<file path="src/rtl/rotate_arbiter.sv">
// rotate_arbiter
//   Round-robin arbiter that shares one external 16-bit combinational right
//   rotator (out[i] = in[(i+offset) mod 16]) among N_REQ requesters. The
//   winner's word and rotate amount are driven to the rotator, and the
//   returned result is captured with the winner's ID. The output stage is a
//   single-entry register that can be drained and reloaded in the same cycle.
//
// Ports
//   clk        in   1         clock, rising edge
//   rst        in   1         synchronous active-high reset
//   req_valid  in   N_REQ     per-requester request valid
//   req_ready  out  N_REQ     per-requester accept strobe (one-hot or zero)
//   req_data   in   16*N_REQ  word of requester k in [16k+15:16k]
//   req_amt    in   4*N_REQ   rotate amount of requester k in [4k+3:4k]
//   req_dir    in   N_REQ     0 = rotate right, 1 = rotate left
//   sh_in      out  16        rotator data input
//   sh_offset  out  4         rotator right-rotate offset
//   sh_out     in   16        rotator result
//   rsp_valid  out  1         result register holds valid data
//   rsp_ready  in   1         downstream accepts the result
//   rsp_data   out  16        rotated word
//   rsp_id     out  ID_W      requester that produced rsp_data
//   busy_cnt   out  8         saturating count of pending-but-blocked cycles
module rotate_arbiter #(
   parameter int N_REQ = 4,
   parameter int ID_W  = 2
) (
   input  logic                  clk,
   input  logic                  rst,
   input  logic [N_REQ-1:0]      req_valid,
   output logic [N_REQ-1:0]      req_ready,
   input  logic [16*N_REQ-1:0]   req_data,
   input  logic [4*N_REQ-1:0]    req_amt,
   input  logic [N_REQ-1:0]      req_dir,
   output logic [15:0]           sh_in,
   output logic [3:0]            sh_offset,
   input  logic [15:0]           sh_out,
   output logic                  rsp_valid,
   input  logic                  rsp_ready,
   output logic [15:0]           rsp_data,
   output logic [ID_W-1:0]       rsp_id,
   output logic [7:0]            busy_cnt
);

   localparam logic [ID_W-1:0]  LAST_ID = ID_W'(N_REQ - 1);
   localparam logic [N_REQ-1:0] ONE_HOT = N_REQ'(1);

   // A left rotate by amt equals a right rotate by -amt (4-bit wrap).
   function automatic logic [3:0] rot_offset(input logic [3:0] amt, input logic dir);
      return dir ? (4'd0 - amt) : amt;
   endfunction

   logic            rsp_valid_q, rsp_valid_d;
   logic [15:0]     rsp_data_q,  rsp_data_d;
   logic [ID_W-1:0] rsp_id_q,    rsp_id_d;
   logic [ID_W-1:0] rr_ptr_q,    rr_ptr_d;
   logic [7:0]      busy_q,      busy_d;

   logic            can_accept;
   logic            found_hi, found_lo;
   logic [ID_W-1:0] idx_hi, idx_lo;
   logic [15:0]     data_hi, data_lo;
   logic [3:0]      amt_hi, amt_lo;
   logic            dir_hi, dir_lo;
   logic            grant_vld;
   logic [ID_W-1:0] win_idx;
   logic [15:0]     win_data;
   logic [3:0]      win_amt;
   logic            win_dir;

   assign can_accept = !rsp_valid_q || rsp_ready;

   // Round-robin search split in two passes: lowest valid index at or above
   // rr_ptr wins; otherwise the lowest valid index below rr_ptr (wrap-around).
   // Descending loops let the last (lowest) match overwrite earlier ones.
   always_comb begin
      found_hi = 1'b0;
      found_lo = 1'b0;
      idx_hi   = '0;
      idx_lo   = '0;
      data_hi  = 16'd0;
      data_lo  = 16'd0;
      amt_hi   = 4'd0;
      amt_lo   = 4'd0;
      dir_hi   = 1'b0;
      dir_lo   = 1'b0;
      for (int k = N_REQ - 1; k >= 0; k--) begin
         if (req_valid[k]) begin
            if (k >= int'(rr_ptr_q)) begin
               found_hi = 1'b1;
               idx_hi   = k[ID_W-1:0];
               data_hi  = req_data[16*k +: 16];
               amt_hi   = req_amt[4*k +: 4];
               dir_hi   = req_dir[k];
            end else begin
               found_lo = 1'b1;
               idx_lo   = k[ID_W-1:0];
               data_lo  = req_data[16*k +: 16];
               amt_lo   = req_amt[4*k +: 4];
               dir_lo   = req_dir[k];
            end
         end
      end
   end

   assign win_idx   = found_hi ? idx_hi  : idx_lo;
   assign win_data  = found_hi ? data_hi : data_lo;
   assign win_amt   = found_hi ? amt_hi  : amt_lo;
   assign win_dir   = found_hi ? dir_hi  : dir_lo;

   // No grant while in reset so nothing is handshaken during reset.
   assign grant_vld = can_accept && !rst && (found_hi || found_lo);

   assign req_ready = grant_vld ? (ONE_HOT << win_idx) : '0;
   assign sh_in     = grant_vld ? win_data : 16'd0;
   assign sh_offset = grant_vld ? rot_offset(win_amt, win_dir) : 4'd0;

   always_comb begin
      rsp_valid_d = rsp_valid_q;
      rsp_data_d  = rsp_data_q;
      rsp_id_d    = rsp_id_q;
      rr_ptr_d    = rr_ptr_q;
      busy_d      = busy_q;
      if (grant_vld) begin
         // Covers both an empty register and drain-with-reload (no bubble).
         rsp_valid_d = 1'b1;
         rsp_data_d  = sh_out;
         rsp_id_d    = win_idx;
         rr_ptr_d    = (win_idx == LAST_ID) ? '0 : win_idx + ID_W'(1);
      end else if (rsp_ready) begin
         rsp_valid_d = 1'b0;
      end
      if ((|req_valid) && !can_accept && (busy_q != 8'hFF)) begin
         busy_d = busy_q + 8'd1;
      end
   end

   // ---- output register stage ----
   always_ff @(posedge clk) begin
      if (rst) begin
         rsp_valid_q <= 1'b0;
         rsp_data_q  <= 16'd0;
         rsp_id_q    <= '0;
         rr_ptr_q    <= '0;
         busy_q      <= 8'd0;
      end else begin
         rsp_valid_q <= rsp_valid_d;
         rsp_data_q  <= rsp_data_d;
         rsp_id_q    <= rsp_id_d;
         rr_ptr_q    <= rr_ptr_d;
         busy_q      <= busy_d;
      end
   end

   assign rsp_valid = rsp_valid_q;
   assign rsp_data  = rsp_data_q;
   assign rsp_id    = rsp_id_q;
   assign busy_cnt  = busy_q;

endmodule

</file>
<file path="config.mk">
export PLATFORM = asap7
export DESIGN_NAME = rotate_arbiter
export DESIGN_NICKNAME = d
export VERILOG_FILES = /design/src/rtl/rotate_arbiter.sv
export SDC_FILE = /design/constraint.sdc
export NUM_CORES = 1
export LEC_CHECK = 0
export ABC_AREA = 1
export CELL_PAD_IN_SITES_DETAIL_PLACEMENT = 1
export CELL_PAD_IN_SITES_GLOBAL_PLACEMENT = 2
export CORE_MARGIN = 1.2
export CORE_UTILIZATION = 36
export CORNER = BC
export DETAILED_ROUTE_END_ITERATION = 16
export DONT_BUFFER_PORTS = 1
export PLACE_DENSITY = 0.88
export SYNTH_ARGS = -nofsm -noshare
export SYNTH_HDL_FRONTEND = slang
export SYNTH_SLANG_ARGS = --single-unit
export TNS_END_PERCENT = 30
</file>
<file path="constraint.sdc">
# times in ps, capacitances in fF
create_clock -name clk -period 230 [get_ports clk]
set_clock_uncertainty 5 [all_clocks]
set_input_delay 11.5 -clock clk [delete_from_list [all_inputs] [get_ports clk]]
set_output_delay 11.5 -clock clk [all_outputs]
set_load 1 [all_outputs]
</file>
==> impl_metrics.yaml <==
run_status:
  status: "complete, but fails checks"
  violations: "negative setup slack"
timing:
  period_needed_ps: 255
  finalHoldViolations: 0
  setup_ws_ps: -25.4
  slew_viol_final: 0
  fin_tns_setup_ps: -355
  fmax_mhz: 3920
  slew-limit-headroom_pct: 86.2
  worst_pin_slew_ps: 44.0
  rsz0062_at_grt: "true"
  finalSetupViolCount: 24
  period_share_pct: 111
  holdWs_ps: 2.32
floorplan:
  core_area_um2: 118
  ios: 158
  rows: 40
  start_util_pct: 36.9
  die_w_um: 13.4
  die_h_um: 13.4
  die_area_um2: 179
pwr:
  peakVddDrop_uv: 7400
  power_density_nw_per_um2: 13900
  p_leak_nw: 32.2
routing:
  wl_per_cell_um: 2.54
  drc: 0
  dr_wl_m3_um: 647
  route.m4.wl_um: 137
  vias: 3922
  wl_m2_um: 440
  drtAntennaViolNets: 0
  wirelength_mm: 1.41
  first_iter_violations: 85
  drt-pass1-iter-count: 4
  vias_per_cell: 7.07
placement:
  numPortBuffers: 0
  dp_slack_ps: 4.36
  post-dp-hpwl_mm: 1.06
  placed_area_um2: 45.3
  gp_congestion: 0.541
cts:
  path_clk_slew_ps: 15
  root_buffer: "BUFx4"
  clk_latency_ps: 41
  cts_buffers: 5
  cts_tree: "built"
  htreeDepth: 2
  cts.sink_count: 29
  clock_path_buffers: 2
setup_path:
  cp_slowest_cell: "DFFHQNx2"
  r2r-start: "rr_ptr_q[0]"
  r2r_setup_slack_ps: 6
  end_kind: "output pin"
  path_max_fanout: 7
  cp.required_ps: 214
  r2r_end: "rr_ptr_q[1]"
  crit_start: "rr_ptr_q[0]"
  crit_chain: "OAI21x1 > BUFx6f > BUFx3 > NAND2x1 > OAI21x1 > OAI21x1 > NAND2x1 > NOR2x1 > AOI21x1 > AND2x4 > NOR2x2"
  cp.arrival_ps: 239
  cpMostUsedCell: "OAI21x1"
  worst-path-buf-inv: 2
  cp.depth: 11
  slowest_delay_ps: 54
  crit_family: "simple AND/OR/NAND/NOR gates"
  reg2reg_depth: 10
  startpoint_type: "flop"
  critPathKind: "reg -> out"
grt:
  grt_start_max_net_pins: 24
  grt-ovfl-total: 0
  grt_pass1_wl_mm: 2.11
  first_global_vias: 4015
  grtUsageTotal_pct: 9.29
yosys:
  postSynthAreaPerCell_um2: 0.109
  synth.distinct_cells: 31
  ys_warn_count: 1
  syn_nets: 506
  syn_area_um2: 43.4
  netlist_instances: 399
  yosysSeqAreaShare_pct: 19.5
  synth_seq_cells: 29
hold_path:
  min_to: "rsp_data[3]"
  hold_class: "in -> reg"
  hold_path_depth: 4
  worstHoldStart: "sh_out[3]"
layout:
  fillers: 828
  design_area_um2: 52.8
  drive_above_1_share_pct: 36.6
  n_antenna_cell: 0
  fin_nets: 581
  syn_to_final_growth_pct: 21.6
  fin_util_pct: 44.8
flow_run:
  max_cap_violations: 0
## final cells by class
class / instances / area (um^2) / share of cell area, %
sequential: 29 / 8.47 / 16.0
clock buffer: 8 / 1.05 / 1.99
multi-input combinational: 286 / 30.4 / 57.5
timing repair buffer: 90 / 7.60 / 14.4
tap: 80 / 2.33 / 4.42
inverter: 62 / 2.97 / 5.63
## placed cells by master (no fill, tap or decap), drive strengths merged
| cell | count |
|---|---|
| AO221 | 7 |
| AND4 | 1 |
| INV | 62 |
| AO22 | 16 |
| AOI21 | 28 |
| DFFHQN | 29 |
| AND3 | 15 |
| OA21 | 20 |
| NOR3 | 3 |
| AOI211 | 2 |
| BUF | 98 |
| AO21 | 41 |
| NAND2 | 47 |
| AO32 | 7 |
| AND2 | 28 |
| NOR2 | 40 |
| OR4 | 2 |
| OAI22 | 1 |
| XOR2 | 2 |
| AOI22 | 8 |
| OAI21 | 13 |
| NAND3 | 5 |
## what timing repair did
action,4_1_cts,5_1_grt
endpoints found under the hold margin,26,1
hold buffers,56,1
gates resized for setup,18,10
setup buffers,10,4
endpoints found under the setup margin,24,24
gates cloned,2,0
pin swaps,16,21
## metal layers
| layer | global-route usage (%) | vias up | share of wire (%) |
|---|---|---|---|
| M1 | - | 1489 | - |
| M2 | 17.5 | 1998 | 31 |
| M3 | 18.3 | 295 | 46 |
| M4 | 3.33 | 140 | 9.7 |
| M5 | 6.57 | 0 | 13 |
| M6 | 0 | 0 | 0 |
| M7 | 0 | - | 0 |
## synthesized netlist by cell type
cell type,n,area (um^2)
BUFx12f,1,0.262
OA21x2,20,2.04
AND2x2,25,2.19
DFFHQNx1,29,8.46
BUFx3,7,0.612
NOR2x1,34,2.97
AND4x1,1,0.102
INVx4,1,0.0875
AO22x1,16,2.10
INVx2,3,0.175
NOR2x2,5,0.729
OR4x1,2,0.204
AOI211x1,2,0.350
AO21x1,40,3.50
AO32x1,7,0.816
AND3x1,15,1.31
INVx1,57,2.49
AOI22x1,8,1.17
NAND2x2,5,0.729
OAI21x1,13,1.52
INVx3,1,0.0729
XOR2x2,2,0.321
BUFx2,13,0.948
AND2x4,3,0.437
AO221x1,7,1.02
BUFx6f,3,0.437
NOR3x1,3,0.481
AOI21x1,28,3.27
NAND2x1,42,3.67
OAI22x1,1,0.146
NAND3x1,5,0.802
## worst max-delay path by stage
stage                   end  slack (ps)
5_1_grt        sh_offset[3]         -33
3_5_place_dp   sh_offset[3]           4
3_3_place_gp   sh_offset[3]           8
6_report       sh_offset[3]         -25
4_1_cts        sh_offset[3]         -26
2_1_floorplan  sh_offset[3]          15
## metrics by stage
step,std cells,total power [W]
floorplan,399,0.000474
global placement,474,0.000494
detailed placement,474,0.000497
CTS,550,0.000719
global route,555,0.000754
finish,555,0.000733
## worst min-delay path, delay by kind of cell
| kind | cells | cell delay, ps |
|---|---|---|
| buffers and inverters | 3 | 35 |
| AOI/OAI and AO/OA | 1 | 14 |
## sequential cells by signal, summed over array words and instances (netlist names)
signal and flops:
rsp_id 2, busy_cnt 8, rsp_valid 1, rr_ptr_q 2, rsp_data 16
## kinds of logic after synthesis
group	share of synthesized area [%]
AO/OA/AOI/OAI	36.7
flip-flops	19.5
buffers and inverters	11.7
XOR/XNOR	0.739
AND/OR/NAND/NOR	31.4
## report_power, final
| group | leakage [nW] | switching (W) | internal [W] |
|---|---|---|---|
| registers | 4.71 | 0.00000735 | 0.000207 |
| logic | 26.6 | 0.000182 | 0.000151 |
| clock network | 0.881 | 0.0000704 | 0.000116 |
| total | 32.2 | 0.000260 | 0.000473 |
(Power assumes the default switching activity.)
